--- config.mk ---
export PLATFORM = ihp-sg13g2
export DESIGN_NAME = transmit_engine
export DESIGN_NICKNAME = d
export VERILOG_FILES = /design/src/rtl/uart_pkg.sv /design/src/rtl/tx_bit_timer.sv /design/src/rtl/transmit_engine.sv
export SDC_FILE = /design/constraint.sdc
export NUM_CORES = 1
export LEC_CHECK = 0
export ABC_AREA = 1
export BUFFER_PORTS_ARGS = -buffer_cell sg13g2_buf_2
export CAP_MARGIN = 20
export CELL_PAD_IN_SITES_DETAIL_PLACEMENT = 1
export CELL_PAD_IN_SITES_GLOBAL_PLACEMENT = 2
export CORE_ASPECT_RATIO = 0.7
export CORE_MARGIN = 18
export CORE_UTILIZATION = 36
export DETAILED_ROUTE_END_ITERATION = 7
export HOLD_SLACK_MARGIN = 0.1
export PLACE_DENSITY_LB_ADDON = 0.1
export SETUP_SLACK_MARGIN = 0.4
export SYNTH_ARGS = -nofsm -noshare
export SYNTH_HDL_FRONTEND = slang
export SYNTH_HIERARCHICAL = 1
export SYNTH_SLANG_ARGS = --single-unit
--- constraint.sdc ---
create_clock -name clk -period 4.3 [get_ports clk]
set_clock_uncertainty 0.2 [all_clocks]
set_input_delay 1.29 -clock clk [delete_from_list [all_inputs] [get_ports clk]]
set_output_delay 1.29 -clock clk [all_outputs]
set_load 0.01 [all_outputs]
--- src/rtl/uart_pkg.sv ---
// Shared UART definitions: baud count table, frame geometry, FSM states,
// and the parity / frame-building helpers used by the transmit side.
package uart_pkg;

    localparam int         FRAME_BITS = 11;
    localparam logic [3:0] FRAME_LAST = 4'd10;

    // Clocks per bit at 100 MHz; selects 12..15 fall back to 9600 baud.
    localparam logic [18:0] BAUD_COUNT [16] = '{
        19'd333333, 19'd83333, 19'd41667, 19'd20833,
        19'd10417,  19'd5208,  19'd2604,  19'd1736,
        19'd868,    19'd434,   19'd217,   19'd109,
        19'd10417,  19'd10417, 19'd10417, 19'd10417
    };

    typedef enum logic [1:0] {
        IDLE  = 2'd0,
        LOAD  = 2'd1,
        SHIFT = 2'd2
    } tx_state_e;

    // Parity over 7 or 8 data bits; odd sense inverts the even result.
    function automatic logic parity_bit(input logic [7:0] data,
                                        input logic       use_d7,
                                        input logic       odd);
        logic [7:0] masked;
        masked = use_d7 ? data : {1'b0, data[6:0]};
        return (^masked) ^ odd;
    endfunction

    // Eleven-bit line image, bit 0 goes out first: {stop, b10, b9, d6..d0, start}.
    function automatic logic [10:0] build_frame(input logic [7:0] data,
                                                input logic       eight,
                                                input logic       pen,
                                                input logic       ohel);
        logic b9;
        logic b10;
        case ({eight, pen})
            2'b00: begin
                b9  = 1'b1;
                b10 = 1'b1;
            end
            2'b01: begin
                b9  = parity_bit(data, 1'b0, ohel);
                b10 = 1'b1;
            end
            2'b10: begin
                b9  = data[7];
                b10 = 1'b1;
            end
            2'b11: begin
                b9  = data[7];
                b10 = parity_bit(data, 1'b1, ohel);
            end
            default: begin
                b9  = 1'b1;
                b10 = 1'b1;
            end
        endcase
        return {1'b1, b10, b9, data[6:0], 1'b0};
    endfunction

endpackage

--- src/rtl/tx_bit_timer.sv ---
// Bit-time and bit-count timing for the transmitter. Both counters sit at
// zero while disabled, so every frame starts from a clean count.
module tx_bit_timer
    import uart_pkg::*;
(
    input  logic        clk,
    input  logic        reset,
    input  logic        en_i,
    input  logic [18:0] bit_time_i,
    output logic        btu_o,
    output logic        done_o
);

    logic [18:0] count_q;
    logic [18:0] count_d;
    logic [3:0]  bit_q;
    logic [3:0]  bit_d;

    // Bit-time pulse on the last clock of a bit; frame done on the last bit.
    always_comb begin
        btu_o  = en_i && (count_q == (bit_time_i - 19'd1));
        done_o = btu_o && (bit_q == FRAME_LAST);
        if (!en_i) begin
            count_d = 19'd0;
            bit_d   = 4'd0;
        end else if (btu_o) begin
            count_d = 19'd0;
            bit_d   = done_o ? 4'd0 : (bit_q + 4'd1);
        end else begin
            count_d = count_q + 19'd1;
            bit_d   = bit_q;
        end
    end

    // Counter state.
    always_ff @(posedge clk or posedge reset) begin
        if (reset) begin
            count_q <= 19'd0;
            bit_q   <= 4'd0;
        end else begin
            count_q <= count_d;
            bit_q   <= bit_d;
        end
    end

endmodule

--- src/rtl/transmit_engine.sv ---
// UART transmitter: takes a byte from the processor output-port bus and
// sends start, 7/8 data bits LSB first, optional parity and stop bits.
module transmit_engine
    import uart_pkg::*;
#(
    parameter logic [15:0] DATA_PORT_ID  = 16'h0000,
    parameter int          WR_STROBE_BIT = 0
) (
    input  logic        clk,
    input  logic        reset,
    input  logic [3:0]  baud,
    input  logic        eight,
    input  logic        pen,
    input  logic        ohel,
    input  logic [15:0] writes,
    input  logic [15:0] port_id,
    input  logic [7:0]  out_port,
    output logic        tx,
    output logic        tx_rdy,
    output logic        tx_done
);

    tx_state_e   state_q;
    logic [7:0]  data_q;
    logic        eight_q;
    logic        pen_q;
    logic        ohel_q;
    logic [3:0]  baud_q;
    logic [10:0] shreg_q;
    logic        tx_rdy_q;
    logic        tx_done_q;

    logic        load_s;
    logic        timer_en_s;
    logic [18:0] bit_time_s;
    logic        btu_s;
    logic        frame_done_s;
    logic        unused_writes_s;

    // Accept a byte only when addressed, strobed and idle; pick the latched bit time.
    always_comb begin
        load_s          = writes[WR_STROBE_BIT] && (port_id == DATA_PORT_ID) && tx_rdy_q;
        timer_en_s      = (state_q == SHIFT);
        bit_time_s      = BAUD_COUNT[baud_q];
        unused_writes_s = ^writes;
    end

    tx_bit_timer u_timer (
        .clk        (clk),
        .reset      (reset),
        .en_i       (timer_en_s),
        .bit_time_i (bit_time_s),
        .btu_o      (btu_s),
        .done_o     (frame_done_s)
    );

    // Transmit FSM; the shift register's bit 0 drives the line directly.
    always_ff @(posedge clk or posedge reset) begin
        if (reset) begin
            state_q   <= IDLE;
            data_q    <= 8'h00;
            eight_q   <= 1'b0;
            pen_q     <= 1'b0;
            ohel_q    <= 1'b0;
            baud_q    <= 4'd0;
            shreg_q   <= 11'h7FF;
            tx_rdy_q  <= 1'b1;
            tx_done_q <= 1'b0;
        end else begin
            tx_done_q <= 1'b0;
            case (state_q)
                IDLE: begin
                    if (load_s) begin
                        data_q   <= out_port;
                        eight_q  <= eight;
                        pen_q    <= pen;
                        ohel_q   <= ohel;
                        baud_q   <= baud;
                        tx_rdy_q <= 1'b0;
                        state_q  <= LOAD;
                    end
                end
                LOAD: begin
                    shreg_q <= build_frame(data_q, eight_q, pen_q, ohel_q);
                    state_q <= SHIFT;
                end
                SHIFT: begin
                    if (btu_s) begin
                        shreg_q <= {1'b1, shreg_q[10:1]};
                    end
                    if (frame_done_s) begin
                        state_q   <= IDLE;
                        tx_rdy_q  <= 1'b1;
                        tx_done_q <= 1'b1;
                    end
                end
                default: begin
                    state_q  <= IDLE;
                    shreg_q  <= 11'h7FF;
                    tx_rdy_q <= 1'b1;
                end
            endcase
        end
    end

    assign tx      = shreg_q[0];
    assign tx_rdy  = tx_rdy_q;
    assign tx_done = tx_done_q;

endmodule

--- ihp-sg13g2_excerpts/config.mk ---
# Excerpt of ihp-sg13g2/config.mk
# A value set with ?= is a default, which the design's own settings replace.
export DONT_USE_CELLS += \
sg13g2_lgcp_1 \
sg13g2_sighold \
sg13g2_slgcp_1 \
sg13g2_dfrbp_2
export IO_PLACER_V ?= Metal2
export IO_PLACER_H ?= Metal3
export CORE_MARGIN ?= 17.5
export PLACE_DENSITY ?= 0.65
export MIN_ROUTING_LAYER    ?= Metal2
export MAX_ROUTING_LAYER    ?= Metal5
--- ihp-sg13g2_excerpts/tech.lef ---
# Excerpt of ihp-sg13g2/lef/sg13g2_tech.lef
LAYER Metal2
  TYPE ROUTING ;
  DIRECTION VERTICAL ;
  PITCH 0.48 ;
  WIDTH 0.20 ;
END Metal2
LAYER Metal3
  TYPE ROUTING ;
  DIRECTION HORIZONTAL ;
  PITCH 0.42 ;
  WIDTH 0.20 ;
END Metal3
LAYER Metal4
  TYPE ROUTING ;
  DIRECTION VERTICAL ;
  PITCH 0.48 ;
  WIDTH 0.20 ;
END Metal4
LAYER Metal5
  TYPE ROUTING ;
  DIRECTION HORIZONTAL ;
  PITCH 0.42 ;
  WIDTH 0.20 ;
END Metal5
# Excerpt of ihp-sg13g2/lef/sg13g2_stdcell.lef
SITE CoreSite
  CLASS CORE ;
  SIZE 0.48 BY 3.78 ;
END CoreSite
--- ihp-sg13g2_excerpts/setRC.tcl ---
# Excerpt of ihp-sg13g2/setRC.tcl
# kohm/um and pF/um, for estimates until the routed wires are extracted.
set_layer_rc -layer Metal2 -resistance 2.53519E-03 -capacitance 1.69121E-04
set_layer_rc -layer Metal3 -resistance 1.54329E-03 -capacitance 1.82832E-04
set_layer_rc -layer Metal4 -resistance 6.31424E-04 -capacitance 1.66454E-04
set_layer_rc -layer Metal5 -resistance 6.84051E-04 -capacitance 8.57431E-05
set_wire_rc -signal -resistance 2.07259E-03 -capacitance 1.73072E-04
set_wire_rc -clock -resistance 2.48603E-03 -capacitance 1.44812E-04
--- ihp-sg13g2_excerpts/cells.lib ---
/* Parts of the Liberty data used for synthesis and timing (excerpt, values as in the source). It
   holds, for a selection of cell families, the type with the most total area after synthesis of run
   1. Some cells of the worst setup path after layout of run 1 are included. Delay tables are given
   for some arcs of that path, cut to the rows and columns near its slews and loads. Of an arc's
   conditions, only those that set its delay on the path are kept. Further tables are examples, with
   their first few index points only. Everything else is left out. */
/* ihp-sg13g2/lib/sg13g2_stdcell_typ_1p20V_25C.lib */
library (sg13g2_stdcell_typ_1p20V_25C) {
  delay_model : table_lookup;
  capacitive_load_unit (1,pf);
  leakage_power_unit : "1pW";
  time_unit : "1ns";
  voltage_unit : "1V";
  input_threshold_pct_fall : 50;
  input_threshold_pct_rise : 50;
  nom_temperature : 25;
  nom_voltage : 1.2;
  output_threshold_pct_fall : 50;
  output_threshold_pct_rise : 50;
  slew_lower_threshold_pct_fall : 20;
  slew_lower_threshold_pct_rise : 20;
  slew_upper_threshold_pct_fall : 80;
  slew_upper_threshold_pct_rise : 80;
  operating_conditions (sg13g2_stdcell_typ_1p20V_25C) {
    process : 1;
    temperature : 25;
    voltage : 1.2;
  }
  lu_table_template (TIMING_DELAY_7x7ds1) {
    variable_1 : input_net_transition;
    variable_2 : total_output_net_capacitance;
  }
  power_lut_template (passive_POWER_7x1ds1) {
    variable_1 : input_transition_time;
  }
  cell (sg13g2_buf_4) {
    area : 14.5152;
    pin (X) {
      direction : "output";
      function : "A";
      timing () {
        related_pin : "A";
        timing_sense : positive_unate;
        timing_type : combinational;
        cell_fall (TIMING_DELAY_7x7ds1) {
          index_1 ("0.0186, 0.0966");
          index_2 ("0.001, 0.0936");
          values ( \
            "0.0624446, 0.126646", \
            "0.0998451, 0.165055" \
          );
        }
      }
    }
    pin (A) {
      direction : "input";
      capacitance : 0.00370215;
      rise_capacitance : 0.0038592;
      fall_capacitance : 0.00354511;
    }
  }
  cell (sg13g2_dfrbpq_1) {
    area : 48.9888;
    cell_leakage_power : 510.516;
    pin (Q) {
      direction : "output";
      function : "IQ";
    }
    pin (CLK) {
      direction : "input";
      capacitance : 0.00276968;
      rise_capacitance : 0.00296935;
      fall_capacitance : 0.00253673;
      internal_power () {
        rise_power (passive_POWER_7x1ds1) {
          index_1 ("0.0186, 0.0966, 0.174");
          values ( \
            "0.0110468, 0.0106605, 0.0106869" \
          );
        }
      }
    }
    pin (D) {
      direction : "input";
      capacitance : 0.00141962;
      rise_capacitance : 0.00140953;
      fall_capacitance : 0.00142972;
    }
    pin (RESET_B) {
      direction : "input";
      capacitance : 0.00508666;
      rise_capacitance : 0.00509659;
      fall_capacitance : 0.00507838;
    }
    ff (IQ,IQN) {
      clear : "RESET_B'";
      clocked_on : "CLK";
      next_state : "D";
    }
  }
  cell (sg13g2_inv_1) {
    area : 5.4432;
    cell_leakage_power : 63.0032;
    pin (Y) {
      direction : "output";
      function : "!(A)";
      timing () {
        related_pin : "A";
        timing_sense : negative_unate;
        timing_type : combinational;
        cell_fall (TIMING_DELAY_7x7ds1) {
          index_1 ("0.0966, 0.174, 0.3294, 0.6408");
          index_2 ("0.001, 0.0234");
          values ( \
            "0.0396842, 0.11785", \
            "0.0504068, 0.151895", \
            "0.0639681, 0.20284", \
            "0.0825663, 0.278092" \
          );
        }
      }
    }
    pin (A) {
      direction : "input";
      capacitance : 0.00286745;
      rise_capacitance : 0.0029192;
      fall_capacitance : 0.00281571;
    }
  }
  cell (sg13g2_nand2_1) {
    area : 7.2576;
    cell_leakage_power : 81.2456;
    pin (Y) {
      direction : "output";
      function : "!(A*B)";
      timing () {
        related_pin : "A";
        timing_sense : negative_unate;
        timing_type : combinational;
        cell_fall (TIMING_DELAY_7x7ds1) {
          index_1 ("0.0186, 0.0966, 0.174");
          index_2 ("0.001, 0.0234");
          values ( \
            "0.0301493, 0.124142", \
            "0.0529312, 0.165599", \
            "0.0657727, 0.201198" \
          );
        }
      }
    }
    pin (A) {
      direction : "input";
      capacitance : 0.00288593;
      rise_capacitance : 0.00292764;
      fall_capacitance : 0.00284422;
    }
    pin (B) {
      direction : "input";
      capacitance : 0.00297812;
      rise_capacitance : 0.00309603;
      fall_capacitance : 0.0028602;
    }
  }
  cell (sg13g2_nor2_1) {
    area : 7.2576;
    cell_leakage_power : 82.9235;
    pin (Y) {
      direction : "output";
      function : "!(A+B)";
    }
    pin (A) {
      direction : "input";
      capacitance : 0.00304068;
      rise_capacitance : 0.00301218;
      fall_capacitance : 0.00306918;
    }
    pin (B) {
      direction : "input";
      capacitance : 0.00291906;
      rise_capacitance : 0.00299277;
      fall_capacitance : 0.00284534;
    }
  }
  cell (sg13g2_o21ai_1) {
    area : 9.072;
    pin (Y) {
      direction : "output";
      function : "!((A1+A2)*B1)";
      timing () {
        related_pin : "B1";
        timing_sense : negative_unate;
        timing_type : combinational;
        when : "(!A1 * A2)";
        cell_fall (TIMING_DELAY_7x7ds1) {
          index_1 ("0.0186, 0.0966");
          index_2 ("0.001, 0.0234, 0.039");
          values ( \
            "0.0305325, 0.125421, 0.189685", \
            "0.0513187, 0.164905, 0.230136" \
          );
        }
      }
    }
    pin (A1) {
      direction : "input";
      capacitance : 0.00337155;
      rise_capacitance : 0.00346418;
      fall_capacitance : 0.00327892;
    }
    pin (A2) {
      direction : "input";
      capacitance : 0.0033406;
      rise_capacitance : 0.00352754;
      fall_capacitance : 0.00315366;
    }
    pin (B1) {
      direction : "input";
      capacitance : 0.00320963;
      rise_capacitance : 0.00329962;
      fall_capacitance : 0.00311964;
    }
  }
}
## Cells and area after synthesis of run 1, for the excerpt's cell types

Instances and area:

| cell | number | area (sq um) |
|---|---|---|
| dfrbpq_1 | 52 | 2,547.4 |
| nand2_1 | 92 | 667.7 |
| nor2_1 | 56 | 406.4 |
| inv_1 | 68 | 370.1 |
| o21ai_1 | 27 | 244.9 |
| types not in the excerpt (23) | 151 | 1,786.8 |
| total | 446 | 6,023.4 |

## Worst setup path after layout of run 1, arc by arc

With extracted wires. A load is pins plus wire; the timer also models wire resistance, so a delay can differ from the table's value at that load.

- Kind: reg-to-reg
- Clock arrival at the launching flip-flop: 0.1773 ns

Arc by arc:

| cell | timing arc | edges | wire delay to the input (ns) | slew at the input (ns) | fanout | output load (pF) | cell delay (ns) |
|---|---|---|---|---|---|---|---|
| dfrbpq_1 | CLK to Q | rise to rise | 0.0000 | 0.0317 | 8 | 0.0427 | 0.2812 |
| inv_1 | A to Y | rise to fall | 0.0005 | 0.1780 | 3 | 0.0115 | 0.0988 |
| o21ai_1 | A2 to Y | fall to rise | 0.0000 | 0.0716 | 2 | 0.0099 | 0.1426 |
| inv_1 | A to Y | rise to fall | 0.0000 | 0.1324 | 1 | 0.0043 | 0.0577 |
| o21ai_1 | B1 to Y | fall to rise | 0.0000 | 0.0389 | 1 | 0.0042 | 0.0443 |
| o21ai_1 | B1 to Y | rise to fall | 0.0000 | 0.0826 | 2 | 0.0122 | 0.1024 |
| inv_1 | A to Y | fall to rise | 0.0001 | 0.0908 | 3 | 0.0124 | 0.0820 |
| nand4_1 | C to Y | rise to fall | 0.0001 | 0.0691 | 3 | 0.0162 | 0.2180 |
| nor3_2 | C to Y | fall to rise | 0.0002 | 0.2135 | 5 | 0.0232 | 0.2047 |
| nand4_1 | D to Y | rise to fall | 0.0002 | 0.1948 | 1 | 0.0032 | 0.1486 |
| buf_2 | A to X | fall to fall | 0.0000 | 0.0840 | 5 | 0.0221 | 0.1201 |
| nor3_2 | C to Y | fall to rise | 0.0004 | 0.0469 | 3 | 0.0140 | 0.1142 |
| (+3 left out) | -- | -- | -- | -- | -- | -- | -- |
| buf_4 | A to X | fall to fall | 0.0001 | 0.0680 | 5 | 0.0236 | 0.1018 |
| o21ai_1 | A2 to Y | fall to rise | 0.0005 | 0.0331 | 1 | 0.0060 | 0.0996 |
| nand2_1 | A to Y | rise to fall | 0.0000 | 0.0956 | 1 | 0.0036 | 0.0658 |
| nand2_1 | A to Y | fall to rise | 0.0000 | 0.0461 | 1 | 0.0037 | 0.0387 |
| nor2b_2 | B_N to Y | rise to rise | 0.0000 | 0.0399 | 6 | 0.0300 | 0.1745 |
| nand2_1 | B to Y | rise to fall | 0.0006 | 0.1448 | 1 | 0.0035 | 0.0817 |
| inv_1 | A to Y | fall to rise | 0.0000 | 0.0463 | 2 | 0.0081 | 0.0504 |
| nor2_1 | B to Y | rise to fall | 0.0001 | 0.0444 | 3 | 0.0127 | 0.0602 |
| inv_1 | A to Y | fall to rise | 0.0002 | 0.0570 | 8 | 0.0341 | 0.1357 |
| buf_1 | A to X | rise to rise | 0.0005 | 0.1447 | 8 | 0.0343 | 0.1928 |
| nor2_1 | B to Y | rise to fall | 0.0007 | 0.1458 | 1 | 0.0049 | 0.0662 |
| a21oi_1 | B1 to Y | fall to rise | 0.0001 | 0.0444 | 1 | 0.0030 | 0.0651 |

- Arrival: 3.2939 ns
- Data required time: 4.1523 ns
- Slack: 0.8584 ns

==> results.yml, run 1 <==
status:
  outcome: "finished, final reports clean"
sta:
  slew_violations: 0
  final.setup.worst_slack_ns: 0.858
  clock.fmax_mhz: 291
  fin_crit_ns: 3.44
  tns_ns: 0
  hold_viol_final: 0
  slew_headroom_pct: 90.6
  tightest_slew_ns: 0.236
  min_period_over_period_pct: 80.0
  fanout_violations: 0
  rsz0062_at_grt: "no"
  setup_violations: 0
routing:
  wl_per_cell_um: 21.6
  drc_errors: 0
  wl_um: 11000
  first_pass_iters: 4
  drtIter0Drc: 98
  vias: 2866
  ant_nets: 0
  viasPerCell: 5.60
setup_path:
  worstSetupEndpointType: "register"
  critical_path_class: "register to register"
  start_kind: "register"
  rr_endpoint: "shreg_q[3]"
  rr_startpoint: "baud_q[1]"
  crit_buf_inv: 8
  cp_max_fo: 8
  critPathSlowestCell: "dfrbpq_1"
  crit_family: "simple AND/OR/NAND/NOR gates"
  crit_arrival_ns: 3.29
  ff2ff_path_depth: 26
  rrSetupSlack_ns: 0.86
  path_common_cell: "inv_1"
  cp_slowest_stage_delay_ns: 0.28
  required_ns: 4.15
synthesis:
  avgSynthCellArea_um2: 13.5
  seq_area_frac_synth_pct: 42.3
  yosysWarnings: 4
  synthDistinctLibCells: 28
  yosysMostFrequentCell: "nand2_1"
  syn_area_um2: 6020
  ys_seq_elements: 52
  synth.area.top_cells: "dfrbpq_1, nand2_1, nor2_1"
  ys.flop_type: "dfrbpq_1"
  postSynthCellCount: 446
  synth_top_area_share_pct: 42.3
  yosysTopAreaCell: "dfrbpq_1"
  synthTopCellsByCount: "nand2_1, inv_1, nor2_1"
power:
  p_sw_mw: 0.136
  p_leak_nw: 579
  swShare_pct: 14.5
  power_frac_clock_pct: 30.0
  total_power_mw: 0.939
  seqPwrFrac_pct: 67.6
  powerDensity_nw_per_um2: 142
  irDropWorstVdd_mv: 1.21
  intPower_mw: 0.802
  comb_power_share_pct: 2.4
grt:
  grt_overflow: 0
  track_usage_pct: 5.64
  grt_pass1_wl_um: 18500
  grt_pass1_vias: 3234
  antenna_found_initial: 0
  grt_max_degree: 9
min_path:
  min_delay_worst_endpoint: "pen_q"
  hold_path_class: "register to register"
  min-delay-start: "pen_q"
  holdPathStages: 2
clocking:
  clk_pin_slew_worst_paths_ns: 0.03
  cts_tree: "done"
  clk_latency_ns: 0.18
  hold_buffers: 0
  h-tree-depth: 3
  cts-resized-gates: 0
  clk_path_buf_depth: 2
  numCtsBuffers: 9
  cts.sinks: 52
  root_buffer: "buf_8"
placed_design:
  hpwl_um: 8900
  place_ws_ns: 0.609
  place_area_um2: 6340
  place.gp.congestion: 0.527
  io_buffers: 36
die:
  die-area_um2: 27500
  row_count: 28
  pin_count: 52
  start_util_pct: 36.9
  fp.coreArea_um2: 16300
  die_h_um: 144
  die_x_um: 191
  taps: 0
final_layout:
  area_growth_pct: 10.0
  layout.nets: 559
  post-route-util_pct: 40.6
  fin_area_um2: 6630
  layout-drive-gt1-share_pct: 16.0
  antenna_cells: 0
flow_run:
  maxCapViolCount: 0
[flip-flops by register name, indices dropped and copies added (netlist names), 2 cells and up]
name / count
state_q: 2
data_q: 8
shreg_q: 10
u_timer/bit_q: 4
baud_q: 4
u_timer/count_q: 19
[cells by family (layout without fill, tap and decap cells)]
kind of cell           count (synthesis)  after routing  share of synthesized area, %
AND/OR/NAND/NOR                      228            228                          32.3
AO/OA/AOI/OAI                         56             56                          8.76
other                                  1              2                         0.120
buffers and inverters                 80            145                          9.55
XOR/XNOR                              29             29                          6.99
flip-flops                            52             52                          42.3
[what timing repair did]
action / 4_1_cts / 5_1_grt
endpoints found under the hold margin: 0 / 0
setup endpoints to repair: 0 / 16
setup buffers: 0 / 6
[stage by stage]
stage	hold WS, ns	instances
after floorplan	0.0709	447
after global placement	0.0873	493
after detailed placement	0.0914	493
after CTS	0.106	506
after global routing	0.119	512
final	0.102	512
[how the worst max path moves through the flow]
stage	start	endpoint	cells after the start
floorplan	baud_q[2]	shreg_q[1]	23
global placement	baud_q[1]	shreg_q[3]	25
detailed placement	baud_q[1]	shreg_q[3]	24
CTS	baud_q[1]	shreg_q[3]	24
global route	baud_q[1]	shreg_q[3]	26
finish	baud_q[1]	shreg_q[3]	26
[worst register-to-register path, stage delays in order (launching register included)]
cell and delay [ns]:
dfrbpq_1 0.28, inv_1 0.10, o21ai_1 0.14, inv_1 0.06
o21ai_1 0.04, o21ai_1 0.10, inv_1 0.08, nand4_1 0.22
nor3_2 0.20, nand4_1 0.15, buf_2 0.12, nor3_2 0.11
nand3_1 0.16, nor2_2 0.10, nand3_1 0.10, buf_4 0.10
o21ai_1 0.10, nand2_1 0.07, nand2_1 0.04, nor2b_2 0.17
nand2_1 0.08, inv_1 0.05, nor2_1 0.06, inv_1 0.14
buf_1 0.19, nor2_1 0.07, a21oi_1 0.07
[placed cells by master (no fill, tap or decap)]
cell type,n
inv_8,2
nand2_2,9
nor2_1,56
nor3_1,12
nand4_1,7
xnor2_1,19
nand3_1,19
a22oi_1,11
buf_8,9
inv_2,1
nand2b_1,3
nand3b_1,2
nor2b_2,2
inv_4,1
xor2_1,10
inv_1,72
buf_2,38
and3_1,2
nor2_2,8
nor3_2,11
buf_4,1
o21ai_1,27
nor2b_1,4
dfrbpq_1,52
and2_1,1
buf_1,21
a21oi_1,18
nand2_1,92
tielo,2
[final cells by class]
| cell class | count | area (um2) |
|---|---|---|
| flip-flops and latches | 52 | 2550 |
| tie cells | 2 | 14.5 |
| multi-input cells | 313 | 2890 |
| clock inverters | 4 | 21.8 |
| clock buffers | 9 | 212 |
| repair buffers | 60 | 512 |
| inverters | 72 | 425 |
| fillers | 1220 | 9680 |
[power groups by stage]
stage | clock [mW] | combinational [mW] | sequential (mW)
after floorplan | 0 | 0.00799 | 0.641
after global placement | 0 | 0.0222 | 0.641
after detailed placement | 0 | 0.0227 | 0.641
after CTS | 0.290 | 0.0228 | 0.635
after global routing | 0.309 | 0.0247 | 0.634
final | 0.282 | 0.0223 | 0.635
[layer usage]
layer	routed length [um]	GRT usage [%]	part of all wire [%]
Metal5	0	0	0
Metal3	5570	10.5	50
Metal2	5400	12.2	49
Metal4	67	0	0.61
No activity file was read; power rests on OpenSTA's default activity.
==> inputs of run 2 (changes only) <==
Clock period 4.3 ns to 3.4 ns, I/O delays scaled along.
==> results.yml, run 2 (synthesis results as in run 1) <==
sta:
  setup_violations: 0
  rsz0062_at_grt: "yes"
  hold_viol_final: 0
  slew_headroom_pct: 89.5
  slew_violations: 0
  clock.fmax_mhz: 339
  tns_ns: 0
  min_period_over_period_pct: 86.7
  hold_slack_ns: 0.102
  tightest_slew_ns: 0.263
  fanout_violations: 0
  fin_crit_ns: 2.95
routing:
  ant_nets: 0
  drc_errors: 0
  wl_metal4_um: 36
  metal2_length_um: 6330
  drtIter0Drc: 112
  vias: 3006
  wl_metal3_um: 5700
  wl_um: 12100
  viasPerCell: 5.47
  first_pass_iters: 4
  wl_per_cell_um: 21.9
grt:
  grt_max_degree: 9
  track_usage_pct: 5.81
  grt_overflow: 0
  grt_pass1_vias: 3218
  antenna_found_initial: 0
  grt_pass1_wl_um: 18800
die:
  pin_count: 52
  die-area_um2: 27500
  taps: 0
  start_util_pct: 36.9
  die_h_um: 144
  row_count: 28
  die_x_um: 191
  fp.coreArea_um2: 16300
final_layout:
  area_growth_pct: 20.2
  largest_reg_flops: 19
  largest_register: "u_timer/count_q"
  layout_top_registers: "u_timer/count_q: 19 flops, shreg_q: 10 flops, data_q: 8 flops"
  layout-drive-gt1-share_pct: 23.8
  layout_commonest_cell: "nand2_1"
  nFillCells: 1205
  final_cell_mix: "nand2_1, inv_1, buf_1, dfrbpq_1, nor2_1"
  layout.nets: 597
  antenna_cells: 0
power:
  p_leak_nw: 545
  powerDensity_nw_per_um2: 165
  irDropWorstVdd_mv: 1.69
status:
  outcome: "finished, final reports clean"
clocking:
  numCtsBuffers: 9
  clk_latency_ns: 0.18
  clk_path_buf_depth: 2
  clk_pin_slew_worst_paths_ns: 0.03
  cts.sinks: 52
  cts_tree: "done"
  root_buffer: "buf_8"
  hold_buffers: 0
  h-tree-depth: 3
min_path:
  hold_path_class: "register to register"
setup_path:
  crit_arrival_ns: 2.80
  cp_max_fo: 6
  start_kind: "register"
  worstSetupEndpointType: "register"
  critical_path_class: "register to register"
  required_ns: 3.26
placed_design:
  io_buffers: 36
  place.gp.congestion: 0.531
  hpwl_um: 8960
flow_run:
  maxCapViolCount: 0
## run 2: routing by layer
layer | global-route usage [%] | up-vias | part of all wire (%)
Metal5 | 0 | - | 0
Metal4 | 0 | 0 | 0.30
Metal3 | 10.5 | 10 | 47
Metal2 | 12.9 | 1343 | 52
Metal1 | - | 1653 | -
## run 2: final timing paths
check                           startpoint         end  slack, ns  depth (start not counted)
worst max-delay path             baud_q[1]      tx_rdy       0.45                         25
worst min-delay path            shreg_q[9]  shreg_q[9]       0.10                          2
worst max register to register   baud_q[1]      tx_rdy       0.45                         25
worst min register to register  shreg_q[9]  shreg_q[9]       0.10                          2
max in group asynchronous            reset  shreg_q[3]       1.49                          4
min in group asynchronous            reset  shreg_q[1]       1.00                          2
## run 2: repair_timing
action | 4_1_cts | 5_1_grt
resized for setup | 7 | 54
endpoints found under the setup margin | 35 | 36
pin swaps | 9 | 24
setup buffers | 9 | 29
## run 2: through the flow
step / area [um2] / utilization (%) / power (mW) / setup slack, ns / instances
global route: 7240 / 44.4 / 1.23 / 0.165 / 550
finish: 7240 / 44.4 / 1.19 / 0.451 / 550
floorplan: 6040 / - / 0.821 / 0.402 / 447
global placement: 6390 / 39.2 / 0.839 / 0.187 / 499
CTS: 6710 / 41.2 / 1.20 / 0.411 / 521
detailed placement: 6390 / 39.2 / 0.840 / 0.135 / 499
## run 2: area by class of cell
class                   instances  area, um2  area share [%]
multi-input cells             313       3040            41.9
clock inverters                 4       21.8           0.301
tie cells                       2       14.5           0.200
flip-flops and latches         52       2550            35.3
repair buffers                 98        960            13.3
clock buffers                   9        212            2.93
inverters                      72        441            6.09
## run 2: worst max-delay path, stage by stage (launching register included)
cell and delay [ns]:
dfrbpq_2 0.21, inv_2 0.05, o21ai_1 0.08, buf_1 0.09, buf_1 0.07, nor2b_1 0.19
nor2b_1 0.16, nor3_2 0.13, nand4_1 0.18, nor3_2 0.15, nand3_1 0.18, nor2_2 0.10
nand3_1 0.08, buf_4 0.10, nand2_1 0.04, nand2_1 0.05, nand2_1 0.04, nand3_1 0.12
nor2b_2 0.09, buf_8 0.10, nor2b_2 0.10, inv_2 0.05, a21oi_2 0.08, inv_2 0.05
a21oi_2 0.06, o21ai_1 0.07
## run 2: where the power goes
| group | switching (mW) | total (mW) | internal [mW] |
|---|---|---|---|
| registers | 0.0000993 | 0.803 | 0.803 |
| logic | 0.0151 | 0.0288 | 0.0137 |
| clock network | 0.160 | 0.359 | 0.199 |
==> inputs of run 3 (changes only) <==
Settings changed: CORE_UTILIZATION 36 to 30, MAX_ROUTING_LAYER set to Metal4.
==> results.yml, run 3 (synthesis results as in run 1) <==
status:
  outcome: "finished, final reports clean"
setup_path:
  start_kind: "register"
  worstSetupEndpointType: "register"
  setup.worst_path.start: "baud_q[1]"
  crit_arrival_ns: 2.68
  critical_path_class: "register to register"
  rr_startpoint: "baud_q[1]"
  required_ns: 3.26
  cp_max_fo: 4
  cp_slowest_stage_delay_ns: 0.20
  critPathSlowestCell: "dfrbpq_2"
clocking:
  h-tree-depth: 3
  numCtsBuffers: 9
  clk_latency_ns: 0.19
  clk_path_buf_depth: 2
  cts_tree: "done"
  root_buffer: "buf_8"
  hold_buffers: 0
  clk_pin_slew_worst_paths_ns: 0.03
  cts.sinks: 52
min_path:
  min-delay-start: "shreg_q[9]"
  hold_path_class: "register to register"
grt:
  grt_util_metal2_pct: 11.5
  grt_overflow: 0
  antenna_found_initial: 0
  grt.busiest_layer: "Metal2"
  metal3_usage_pct: 9.87
  grt_pass1_vias: 3248
  grt_max_degree: 9
  grt_pass1_wl_um: 19400
  track_usage_pct: 7.39
  use_metal4_pct: 0
routing:
  wl_metal3_um: 6030
  drtIter0Drc: 80
  wl_um: 12100
  ant_nets: 0
  drc_errors: 0
  viasPerCell: 5.37
  wl_per_cell_um: 22.1
  wl_metal4_um: 12
  first_pass_iters: 4
  vias: 2934
  metal2_length_um: 6030
final_layout:
  layout_top_registers: "u_timer/count_q: 19 flops, shreg_q: 10 flops, data_q: 8 flops"
  stdcell_count: 546
  final_cell_mix: "nand2_1, inv_1, dfrbpq_1, buf_2"
  layout-drive-gt1-share_pct: 24.4
  largest_register: "u_timer/count_q"
  post-route-util_pct: 35.9
  largest_reg_flops: 19
  layout_commonest_cell: "nand2_1"
  layout.nets: 593
  area_growth_pct: 17.9
  nFillCells: 1480
  antenna_cells: 0
placed_design:
  hpwl_um: 9390
  place.gp.congestion: 0.636
  io_buffers: 36
  place_ws_ns: 0.208
  placed_cells: 501
flow_run:
  maxCapViolCount: 0
die:
  die_h_um: 155
  taps: 0
  fp.coreArea_um2: 19800
  die-area_um2: 31700
  die_x_um: 205
  start_util_pct: 30.4
  pin_count: 52
  row_count: 31
sta:
  hold_viol_final: 0
  tns_ns: 0
  fin_crit_ns: 2.81
  rsz0062_at_grt: "yes"
  tightest_slew_ns: 0.253
  slew_headroom_pct: 89.9
  final.setup.worst_slack_ns: 0.586
  setup_violations: 0
  clock.fmax_mhz: 355
  min_period_over_period_pct: 82.8
  fanout_violations: 0
  slew_violations: 0
power:
  irDropWorstVdd_mv: 4.02
  powerDensity_nw_per_um2: 168
  total_power_mw: 1.20
  p_leak_nw: 771
[run 3: changes by cell type in the layout (fill, tap and decap cells not counted), moves of 2 or more]
cell	before	now
a21oi_1	15	13
a21oi_2	3	5
buf_1	50	41
buf_16	2	0
buf_2	38	45
buf_4	3	5
buf_8	14	12
inv_1	65	67
inv_2	7	4
nor2_1	45	41
nor2_2	19	23
nor3_1	3	11
nor3_2	20	12
[run 3: per-layer routing]
layer,part of all wire (%),up-vias
Metal5,0,-
Metal4,0.099,0
Metal3,50,4
Metal2,50,1285
Metal1,-,1645
[run 3: final timing paths]
| path | to | slack (ns) | cells past startpoint |
|---|---|---|---|
| worst max-delay path | tx_rdy | 0.59 | 26 |
| worst min-delay path | shreg_q[9] | 0.1 | 2 |
| worst max register to register | tx_rdy | 0.59 | 26 |
| worst min register to register | shreg_q[9] | 0.1 | 2 |
| max in group asynchronous | u_timer/count_q[4] | 1.48 | 4 |
| min in group asynchronous | tx_done | 0.89 | 2 |
[run 3: what timing repair did]
action | 4_1_cts | 5_1_grt
gates resized for setup | 7 | 46
setup buffers | 8 | 24
endpoints found under the setup margin | 25 | 36
gates cloned | 0 | 0
pin swaps | 7 | 25
[run 3: power breakdown]
part / internal [mW] / switching, mW
Combinational: 0.0135 / 0.0152
Sequential: 0.803 / 0.000104
Clock: 0.199 / 0.165
[run 3: area by class of cell]
cell class,count,area [um2],area share (%)
Timing Repair Buffer,94,849,12.0
Clock inverter,4,21.8,0.307
Sequential cell,52,2550,36.0
Tie cell,2,14.5,0.204
Inverter,72,441,6.21
Clock buffer,9,212,2.99
Multi-Input combinational cell,313,3010,42.4
[run 3: per-stage QoR]
step | area (um2) | hold slack [ns]
final | 7100 | 0.0956
after global routing | 7100 | 0.115
after CTS | 6740 | 0.102
after detailed placement | 6420 | 0.0930
after global placement | 6420 | 0.0871
after floorplan | 6040 | 0.0709
[run 3: critical path: cells and delay by family (launching register included)]
| kind | cells | cell delay (ns) |
|---|---|---|
| simple gates | 11 | 1.20 |
| compound gates | 6 | 0.43 |
| buf+inv | 9 | 0.67 |
| flops | 1 | 0.20 |
